`src/rtl/pu_layer_scheduler.sv`:
```
// -----------------------------------------------------------------------------
// pu_layer_scheduler
//
// Top-level layer sequencer for the processing-unit (PU) array. A run walks
// layers 0..num_layers-1. For each layer it reads that layer's config word
// from the layer-config RAM, sends a one-cycle start pulse to the PUs enabled
// by the word's low NUM_PU bits, and waits until every enabled PU has reported
// done. Then it moves to the next layer. A one-cycle done pulse marks the end
// of the run.
//
// Parameters
//   LAYER_PARAM_WIDTH  width of layer count / layer index / config address
//   NUM_PU             number of PUs sequenced
//   CFG_WIDTH          layer config word width (must be >= NUM_PU)
//
// Ports
//   i_clk             clock, rising edge
//   i_reset           asynchronous active-high reset
//   i_start           begin a run (sampled in IDLE only)
//   i_abort           cancel the run and return to IDLE (highest priority)
//   i_cfg_num_layers  number of layers in the run, latched on start
//   o_cfg_rd_en       config RAM read strobe
//   o_cfg_rd_addr     config RAM address (the current layer index)
//   i_cfg_rd_data     config word, valid one cycle after o_cfg_rd_en
//   o_layer_cfg       captured config word of the current layer
//   o_pu_start        per-PU one-cycle start pulse
//   i_pu_done         per-PU done pulse (any width >= 1 cycle)
//   o_layer_idx       current layer index
//   o_busy            high in every state except IDLE
//   o_done            one-cycle pulse when a run completes
//   o_state           current FSM state (debug)
// -----------------------------------------------------------------------------
module pu_layer_scheduler #(
    parameter int unsigned LAYER_PARAM_WIDTH = 10,
    parameter int unsigned NUM_PU            = 4,
    parameter int unsigned CFG_WIDTH         = 32
) (
    input  logic                         i_clk,
    input  logic                         i_reset,
    input  logic                         i_start,
    input  logic                         i_abort,
    input  logic [LAYER_PARAM_WIDTH-1:0] i_cfg_num_layers,
    output logic                         o_cfg_rd_en,
    output logic [LAYER_PARAM_WIDTH-1:0] o_cfg_rd_addr,
    input  logic [CFG_WIDTH-1:0]         i_cfg_rd_data,
    output logic [CFG_WIDTH-1:0]         o_layer_cfg,
    output logic [NUM_PU-1:0]            o_pu_start,
    input  logic [NUM_PU-1:0]            i_pu_done,
    output logic [LAYER_PARAM_WIDTH-1:0] o_layer_idx,
    output logic                         o_busy,
    output logic                         o_done,
    output logic [2:0]                   o_state
);

    // -------------------------------------------------------------------------
    // State encoding. Software reads these values back through o_state.
    // -------------------------------------------------------------------------
    localparam logic [2:0] ST_IDLE  = 3'd0;
    localparam logic [2:0] ST_RD    = 3'd1;
    localparam logic [2:0] ST_CAP   = 3'd2;
    localparam logic [2:0] ST_ISSUE = 3'd3;
    localparam logic [2:0] ST_WAIT  = 3'd4;
    localparam logic [2:0] ST_NEXT  = 3'd5;
    localparam logic [2:0] ST_FIN   = 3'd6;

    localparam logic [LAYER_PARAM_WIDTH-1:0] LAYER_ONE = LAYER_PARAM_WIDTH'(1);

    // -------------------------------------------------------------------------
    // Signals
    // -------------------------------------------------------------------------
    logic [1:0]                   r_rst_sync;
    logic                         w_rst;

    logic [2:0]                   r_state;
    logic [2:0]                   w_state_nxt;

    logic [LAYER_PARAM_WIDTH-1:0] r_num_layers;
    logic [LAYER_PARAM_WIDTH-1:0] r_layer_idx;
    logic [CFG_WIDTH-1:0]         r_layer_cfg;
    logic [NUM_PU-1:0]            r_done_seen;

    logic [NUM_PU-1:0]            w_mask;
    logic                         w_mask_zero;
    logic                         w_all_done;
    logic                         w_last_layer;
    logic                         w_run_empty;

    // -------------------------------------------------------------------------
    // Reset synchroniser.
    // Reset asserts asynchronously. Release is delayed by two clock edges so
    // that every flop leaves reset on the same edge.
    // -------------------------------------------------------------------------
    always_ff @(posedge i_clk or posedge i_reset) begin
        if (i_reset) begin
            r_rst_sync <= 2'b11;
        end else begin
            r_rst_sync <= {r_rst_sync[0], 1'b0};
        end
    end

    assign w_rst = r_rst_sync[1];

    // -------------------------------------------------------------------------
    // Layer bookkeeping decodes
    // -------------------------------------------------------------------------
    assign w_mask      = r_layer_cfg[NUM_PU-1:0];
    assign w_mask_zero = (w_mask == '0);

    // Include the done bits of the current cycle so that the last required
    // done pulse moves the FSM on at the next edge. Done bits from PUs outside
    // the mask are dropped.
    assign w_all_done   = (((r_done_seen | i_pu_done) & w_mask) == w_mask);
    assign w_last_layer = (r_layer_idx == (r_num_layers - LAYER_ONE));
    assign w_run_empty  = (i_cfg_num_layers == '0);

    // -------------------------------------------------------------------------
    // Next-state logic. Abort overrides every transition.
    // -------------------------------------------------------------------------
    always_comb begin
        w_state_nxt = r_state;
        if (i_abort) begin
            w_state_nxt = ST_IDLE;
        end else begin
            case (r_state)
                ST_IDLE: begin
                    if (i_start) begin
                        w_state_nxt = w_run_empty ? ST_FIN : ST_RD;
                    end
                end
                ST_RD:    w_state_nxt = ST_CAP;
                ST_CAP:   w_state_nxt = ST_ISSUE;
                ST_ISSUE: w_state_nxt = w_mask_zero ? ST_NEXT : ST_WAIT;
                ST_WAIT: begin
                    if (w_all_done) begin
                        w_state_nxt = ST_NEXT;
                    end
                end
                ST_NEXT:  w_state_nxt = w_last_layer ? ST_FIN : ST_RD;
                ST_FIN:   w_state_nxt = ST_IDLE;
                default:  w_state_nxt = ST_IDLE;
            endcase
        end
    end

    always_ff @(posedge i_clk or posedge w_rst) begin
        if (w_rst) begin
            r_state <= ST_IDLE;
        end else begin
            r_state <= w_state_nxt;
        end
    end

    // -------------------------------------------------------------------------
    // Datapath registers.
    // On abort all of these hold their values. layer_idx and layer_cfg then
    // still show where the run stopped.
    // -------------------------------------------------------------------------
    always_ff @(posedge i_clk or posedge w_rst) begin
        if (w_rst) begin
            r_num_layers <= '0;
            r_layer_idx  <= '0;
            r_layer_cfg  <= '0;
            r_done_seen  <= '0;
        end else if (!i_abort) begin
            case (r_state)
                ST_IDLE: begin
                    if (i_start) begin
                        r_num_layers <= i_cfg_num_layers;
                        r_layer_idx  <= '0;
                    end
                end
                ST_CAP: begin
                    r_layer_cfg <= i_cfg_rd_data;
                    r_done_seen <= '0;
                end
                ST_WAIT: begin
                    r_done_seen <= r_done_seen | (i_pu_done & w_mask);
                end
                ST_NEXT: begin
                    if (!w_last_layer) begin
                        r_layer_idx <= r_layer_idx + LAYER_ONE;
                    end
                end
                default: ;
            endcase
        end
    end

    // -------------------------------------------------------------------------
    // Outputs.
    // Strobes are decoded from the state register. They are gated by abort so
    // that no read, start or done can escape in the cycle that abort arrives.
    // -------------------------------------------------------------------------
    always_comb begin
        o_cfg_rd_en   = 1'b0;
        o_cfg_rd_addr = '0;
        o_pu_start    = '0;
        o_done        = 1'b0;
        if (!i_abort) begin
            case (r_state)
                ST_RD: begin
                    o_cfg_rd_en   = 1'b1;
                    o_cfg_rd_addr = r_layer_idx;
                end
                ST_ISSUE: o_pu_start = w_mask;
                ST_FIN:   o_done     = 1'b1;
                default: ;
            endcase
        end
    end

    assign o_busy      = (r_state != ST_IDLE);
    assign o_state     = r_state;
    assign o_layer_idx = r_layer_idx;
    assign o_layer_cfg = r_layer_cfg;

endmodule

```
`config.mk`:
```
export PLATFORM = asap7
export DESIGN_NAME = pu_layer_scheduler
export DESIGN_NICKNAME = d
export VERILOG_FILES = /design/src/rtl/pu_layer_scheduler.sv
export SDC_FILE = /design/constraint.sdc
export NUM_CORES = 1
export LEC_CHECK = 0
export BUFFER_PORTS_ARGS = -buffer_cell BUFx2_ASAP7_75t_R
export CORE_MARGIN = 1.5
export CORE_UTILIZATION = 55
export CORNER = TC
export CTS_BUF_LIST = BUFx4_ASAP7_75t_R
export CTS_CLUSTER_SIZE = 20
export DETAILED_ROUTE_END_ITERATION = 6
export PLACE_DENSITY = 0.8
export REMOVE_ABC_BUFFERS = 1
export SYNTH_ARGS = -nofsm -noshare
export SYNTH_HDL_FRONTEND = slang
export SYNTH_SLANG_ARGS = --single-unit
export TNS_END_PERCENT = 100
```
`constraint.sdc`:
```
# times in ps, capacitances in fF
create_clock -name i_clk -period 713 [get_ports i_clk]
set_input_delay 35.65 -clock i_clk [delete_from_list [all_inputs] [get_ports i_clk]]
set_output_delay 35.65 -clock i_clk [all_outputs]
set_load 0.5 [all_outputs]
```
==> results of run 1 <==
tightest hold or removal path: cells and delay by family:
kind / cells / cell delay [ps]
buf+inv: 4 / 61
synth_stat cells, drive strengths merged:
library cell,n,area (sq um)
AND5,2,0.408
XOR2,4,0.642
AOI21,9,1.05
NOR2,16,1.40
OAI21,3,0.350
TIEHI,1,0.0437
AND3,10,1.01
OR4,8,0.816
DFFASRHQN,61,23.1
TIELO,1,0.0437
INV,63,2.89
AO21,24,2.10
AND4,9,0.919
OR3,15,1.31
AO22,10,1.46
XNOR2,7,1.14
OR2,37,3.24
AOI221,2,0.408
OA21,46,4.69
NOR3,2,0.321
AO31,1,0.233
OR5,1,0.117
AO33,2,0.292
BUF,22,1.81
NAND2,16,1.40
OA211,2,0.233
AND2,3,0.262
routing by layer:
metal  vias to the layer above  part of all wire
M5                           0             0.046
M3                         254              0.47
M1                        1588                 -
M4                          63              0.13
M7                           -                 0
M2                        2154              0.36
M6                           0                 0
power breakdown:
group,internal [mW],switching [mW],total (mW)
logic,0.123,0.0779,0.201
clock network,0.0285,0.0399,0.0684
registers,0.149,0.0280,0.177
total,0.301,0.146,0.447
flip-flops by register name (all words and copies together), names as in the netlist:
register,flops
o_state,3
r_rst_sync,2
r_num_layers,10
r_done_seen,4
o_layer_cfg,32
o_layer_idx,10
stage by stage:
stage / utilization / power (mW) / setup slack [ps]
after floorplan: - / 0.322 / 379
after global placement: 0.687 / 0.373 / 358
final: 0.739 / 0.447 / 344
after CTS: 0.739 / 0.447 / 345
after global routing: 0.739 / 0.464 / 331
after detailed placement: 0.687 / 0.376 / 349
placed cells by master (no fill, tap or decap):
master	instances
BUFx2	156
DFFASRHQNx1	61
TIEHIx1	61
INVx1	56
OA21x2	46
OR2x2	37
AO21x1	24
NAND2x1	16
NOR2x1	16
OR3x1	15
AO22x2	10
BUFx4	10
AND4x1	9
AOI21x1	9
INVx2	8
AND3x1	8
OR4x1	8
XNOR2x2	6
XOR2x2	4
INVx4	3
OAI21x1	3
AND2x2	3
NOR3x1	2
AOI221x1	2
AO33x2	2
OA211x2	2
AND3x2	1
AND3x4	1
AND5x2	1
XNOR2x1	1
AO31x2	1
OR5x1	1
AND5x1	1
INVx5	1
INVx3	1
BUFx3	1
TIELOx1	1
path summary, 6_finish.rpt:
kind                                   endpoint            start  depth (start not counted)  slack [ps]
worst min register to register    r_rst_sync[1]    r_rst_sync[0]                          1          47
max in group asynchronous       o_layer_cfg[30]    r_rst_sync[1]                          1         517
worst min-delay path              r_rst_sync[0]          i_reset                          4           6
worst max register to register   o_layer_idx[7]  r_num_layers[1]                          6         344
worst max-delay path             o_layer_idx[7]  r_num_layers[1]                          6         344
min in group i_clk               r_done_seen[0]     i_pu_done[0]                          4           7
what timing repair did:
action,CTS,global route
setup buffers,0,0
hold buffers,45,0
hold endpoints to repair,45,0
cell families (layout without fill, tap and decap cells):
kind of cell | after synthesis | after routing | share of synthesized area
other cells | 2 | 62 | 0.00169
xor+xnor | 11 | 11 | 0.0344
buf+inv | 85 | 236 | 0.0908
compound gates | 99 | 99 | 0.209
flops | 61 | 61 | 0.447
simple gates | 119 | 119 | 0.217
layout make-up:
type / instances / area (sq um) / share of cell area
clock buffer: 10 / 1.02 / 0.0151
clock inverter: 6 / 0.467 / 0.00691
inverter: 63 / 2.89 / 0.0428
multi-input combinational: 229 / 23.8 / 0.352
sequential: 61 / 23.1 / 0.343
tap: 70 / 2.04 / 0.0302
tie: 62 / 2.71 / 0.0402
timing repair buffer: 157 / 11.5 / 0.170
==> out/metrics.csv, run 1 <==
stage;metric;value;unit
routing;via_per_inst;6.17;
setup_path;path_class;register to register;
timing;skew;4.15;ps
clock_tree;clock_latency;61;ps
floorplanning;die_h;12.7;um
placed_design;dpl.hpwl;875;um
floorplanning;die_w;12.7;um
timing;rsz0062_at_grt;false;
setup_path;arrival;412;ps
routing;drt-m2-wl;410;um
floorplanning;core.rowCount;35;
routing;dr.first_iter.drc_count;158;
timing;report.final.slew_viol_count;0;
setup_path;cp_num_buf_inv;0;
grt;grt_util_m3;0.168;
grt;grt_pass1_vias;3900;
floorplanning;die_area;161;sq um
clock_tree;cts_tree;built;
floorplanning;start_util;0.566;
outcome;outcome;finished, final reports clean;
setup_path;end_kind;register;
routing;post_drt_wl_per_cell;1.75;um
power_and_ir_drop;p_per_area;6620;nW/um^2
timing;final-setup-viol-count;0;
logic_synthesis;synth_seq_cells;61;
finish;area_growth;30.6;%
finish;diodes;0;
routing;num_vias;4059;
routing;post-route-drc-count;0;
grt;top_usage_layer;M2;
setup_path;critPathTopFamily;compound AO/OA/AOI/OAI gates;
floorplanning;core_area;91.3;sq um
setup_path;crit_path_start_kind;register;
timing;fmax;2.71;GHz
finish;drive_gt1_frac;0.500;
floorplanning;io_pins;112;
grt;use_m2;0.183;
clock_tree;clockBufferDepth;2;
logic_synthesis;yosys.cell_types.count;36;
timing;worstMarginPinSlew;270;ps
power_and_ir_drop;peakVddDrop;2100;uV
clock_tree;numCtsBuffers;9;
placed_design;placed_cells;597;
timing;timing.hold.ws;6.30;ps
placed_design;place_area;62.7;sq um
logic_synthesis;synthCells;377;
clock_tree;cts_max_level;3;
hold_path;hold_path.class;primary input to async pin;
finish;final_nets;633;
power_and_ir_drop;p_leak;47.7;nW
grt;gr-usage-m4;0.0464;
clock_tree;clk_transition_reported_paths;23;ps
finish;fillCellCount;457;
setup_path;crit_slowest_cell;DFFASRHQNx1;
timing;min_period;369;ps
logic_synthesis;synth_area_per_cell;0.137;sq um
grt;gr-total-overflow;0;
setup_path;max_stage_delay;82;ps
placed_design;numPortBuffers;111;
finish;design_area;67.5;sq um
timing;relSlewSlack;0.157;
routing;wl_m4;151;um
timing;hold_violations;0;
grt;grtUsageTotal;0.0869;
routing;routed_wl;1150;um
timing;setup_tns;0;ps
logic_synthesis;ys_seq_area_frac;0.447;
timing;post-route-period-util;0.517;
clock_tree;root_buffer;BUFx4;
setup_path;path_cells;AND3x2, AND3x4, OR2x2, AOI221x1, AOI21x1, AO22x2;
setup_path;required;757;ps
logic_synthesis;yosysWarnings;1;
finish;final_cells;658;
flow_run;cap_violations;0;
grt;grt_max_degree;43;
setup_path;path_max_fanout;14;
routing;drt-pass1-iter-count;3;
routing;wl_m3;536;um
logic_synthesis;synth_area;51.7;sq um
routing;ant_nets;0;
clock_tree;clock-sinks;61;
placed_design;gp_congestion;0.567;
clock_tree;cts_resized;0;
grt;grt_pass1_wl;1870;um
Power figures use the tool's default switching activity.
==> run 2, diff against run 1 <==
==> constraint.sdc (replaced) <==
# times in ps, capacitances in fF
create_clock -name i_clk -period 365 [get_ports i_clk]
set_input_delay 18.25 -clock i_clk [delete_from_list [all_inputs] [get_ports i_clk]]
set_output_delay 18.25 -clock i_clk [all_outputs]
set_load 0.5 [all_outputs]
==> run 2 against run 1 <==
Effect of this change: sequential share of layout area decreased by 2.0 points; critical path type is now register to primary output; worst hold slack got worse by 3.5 ps; final cell count grew 8.4%; register-to-register slack got worse by 300 ps; largest power group unchanged; sequential power increased by 97%; die area unchanged; utilization rose by 4.5 points; first-iteration DRC count fell by 7.0%; setup slack worse by 310 ps; critical endpoint is now o_cfg_rd_addr[8].
==> out/metrics.csv, run 2 (synthesis gave the netlist of run 1 again) <==
stage;metric;value;unit
outcome;outcome;finished, final reports clean;
finish;final_cells;713;
placed_design;dpl.hpwl;895;um
grt;grtUsageTotal;0.103;
finish;layout_commonest_cell;BUFx2;
hold_path;hold_path.class;primary input to async pin;
power_and_ir_drop;swShare;0.334;
finish;final_nets;688;
clock_tree;clockBufferDepth;2;
finish;area_growth;38.5;%
floorplanning;start_util;0.566;
grt;grt_pass1_wl;2180;um
setup_path;required;347;ps
placed_design;gp_congestion;0.559;
setup_path;arrival;314;ps
routing;ant_nets;0;
timing;final-setup-viol-count;0;
timing;hold_violations;0;
routing;post_drt_wl_per_cell;1.86;um
finish;diodes;0;
routing;num_vias;4549;
floorplanning;io_pins;112;
routing;routed_wl;1330;um
setup_path;path_max_fanout;11;
placed_design;numPortBuffers;111;
power_and_ir_drop;pwr-share-seq;0.389;
power_and_ir_drop;switchingPower;0.300;mW
power_and_ir_drop;internal_power;0.596;mW
routing;drt-pass1-iter-count;4;
timing;post-route-period-util;0.911;
timing;fmax;3.01;GHz
grt;gr-total-overflow;0;
power_and_ir_drop;p_per_area;12500;nW/um^2
grt;grt_max_degree;37;
clock_tree;cts_max_level;3;
finish;drive_gt1_frac;0.543;
setup_path;rrSetupSlack;42;ps
timing;skew;4.26;ps
power_and_ir_drop;comb_power_share;0.463;
timing;rsz0062_at_grt;false;
setup_path;crit_path_start_kind;register;
timing;min_period;332;ps
clock_tree;cts_tree;built;
floorplanning;die_h;12.7;um
setup_path;path_class;register to primary output;
routing;via_per_inst;6.38;
power_and_ir_drop;p_leak;52.1;nW
finish;final_cell_mix;BUFx2, DFFASRHQNx1, TIEHIx1, INVx1, OA21x2;
clock_tree;clock_latency;62;ps
clock_tree;cts_resized;0;
finish;largest_reg_flops;32;
placed_design;placed_cells;603;
finish;regArea;23.1;sq um
timing;setup_tns;0;ps
power_and_ir_drop;clkPwrFrac;0.148;
routing;dr.first_iter.drc_count;147;
power_and_ir_drop;peakVddDrop;3830;uV
clock_tree;clock-sinks;61;
finish;fillCellCount;415;
floorplanning;die_w;12.7;um
grt;grt_pass1_vias;4502;
floorplanning;die_area;161;sq um
timing;worstMarginPinSlew;123;ps
timing;report.final.slew_viol_count;0;
timing;relSlewSlack;0.616;
clock_tree;root_buffer;BUFx4;
clock_tree;cts_setup_buffers;0;
flow_run;cap_violations;0;
clock_tree;numCtsBuffers;9;
floorplanning;core.rowCount;35;
setup_path;end_kind;primary output;
floorplanning;core_area;91.3;sq um
routing;post-route-drc-count;0;
clock_tree;clk_transition_reported_paths;22;ps
finish;multi_input_comb_area;23.8;sq um
==> run 2: cell types whose count changed in the layout (fill, tap and decap cells not counted) <==
cell / before / now
BUFx2: 156 / 205
INVx3: 1 / 2
INVx4: 3 / 1
INVx5: 1 / 2
BUFx3: 1 / 7
==> run 2: path summary, 6_finish.rpt <==
path	startpoint	end	cells after the start
max	o_state[2]	o_cfg_rd_addr[8]	4
min	i_reset	r_rst_sync[0]	5
max reg2reg	r_num_layers[3]	o_layer_idx[7]	7
min reg2reg	r_rst_sync[0]	r_rst_sync[1]	1
max in group asynchronous	r_rst_sync[1]	o_layer_idx[9]	1
min in group i_clk	i_pu_done[0]	r_done_seen[0]	5
==> run 2: critical path, cell delays in order (launching register included) <==
cell,delay [ps]
DFFASRHQNx1,97
INVx2,26
OR4x1,80
NOR2x1,21
BUFx2,22
==> run 2: layout make-up <==
class	count	area share
clock inverter	6	0.00652
inverter	63	0.0403
timing repair buffer	212	0.217
clock buffer	10	0.0143
tap	70	0.0285
sequential	61	0.323
tie	62	0.0379
multi-input combinational	229	0.332
==> run 2: power by group through the flow <==
stage | registers, mW | clock network, mW | logic (mW)
3_5_place_dp | 0.351 | 0 | 0.387
2_1_floorplan | 0.346 | 0 | 0.284
3_3_place_gp | 0.348 | 0 | 0.383
5_1_grt | 0.352 | 0.139 | 0.435
4_1_cts | 0.346 | 0.134 | 0.406
6_report | 0.349 | 0.133 | 0.415
==> run 2: what timing repair did <==
action | 4_1_cts | 5_1_grt
hold endpoints to repair | 51 | 0
endpoints found under the setup margin | 0 | 0
hold buffers | 94 | 0
==> run 2: layer usage <==
metal / wire [um] / track usage / part of all wire / vias up
M1: - / - / - / 1699
M2: 423 / 0.207 / 0.32 / 2438
M3: 681 / 0.220 / 0.51 / 358
M4: 184 / 0.0506 / 0.14 / 54
M5: 39 / 0.0214 / 0.029 / 0
M6: 0 / 0 / 0 / 0
M7: 0 / 0 / 0 / -
==> run 2: through the flow <==
step / cell area, sq um / hold slack (ps) / worst slack (ps) / total power [mW] / util
finish: 71.6 / 2.75 / 32.6 / 0.896 / 0.784
global route: 71.6 / 0.431 / 17.7 / 0.926 / 0.784
CTS: 71.6 / 2.25 / 32.2 / 0.885 / 0.784
detailed placement: 63.3 / 24.8 / 47.5 / 0.739 / 0.693
global placement: 63.3 / 23.7 / 51.5 / 0.731 / 0.693
floorplan: 52.5 / 4.28 / 30.8 / 0.629 / -
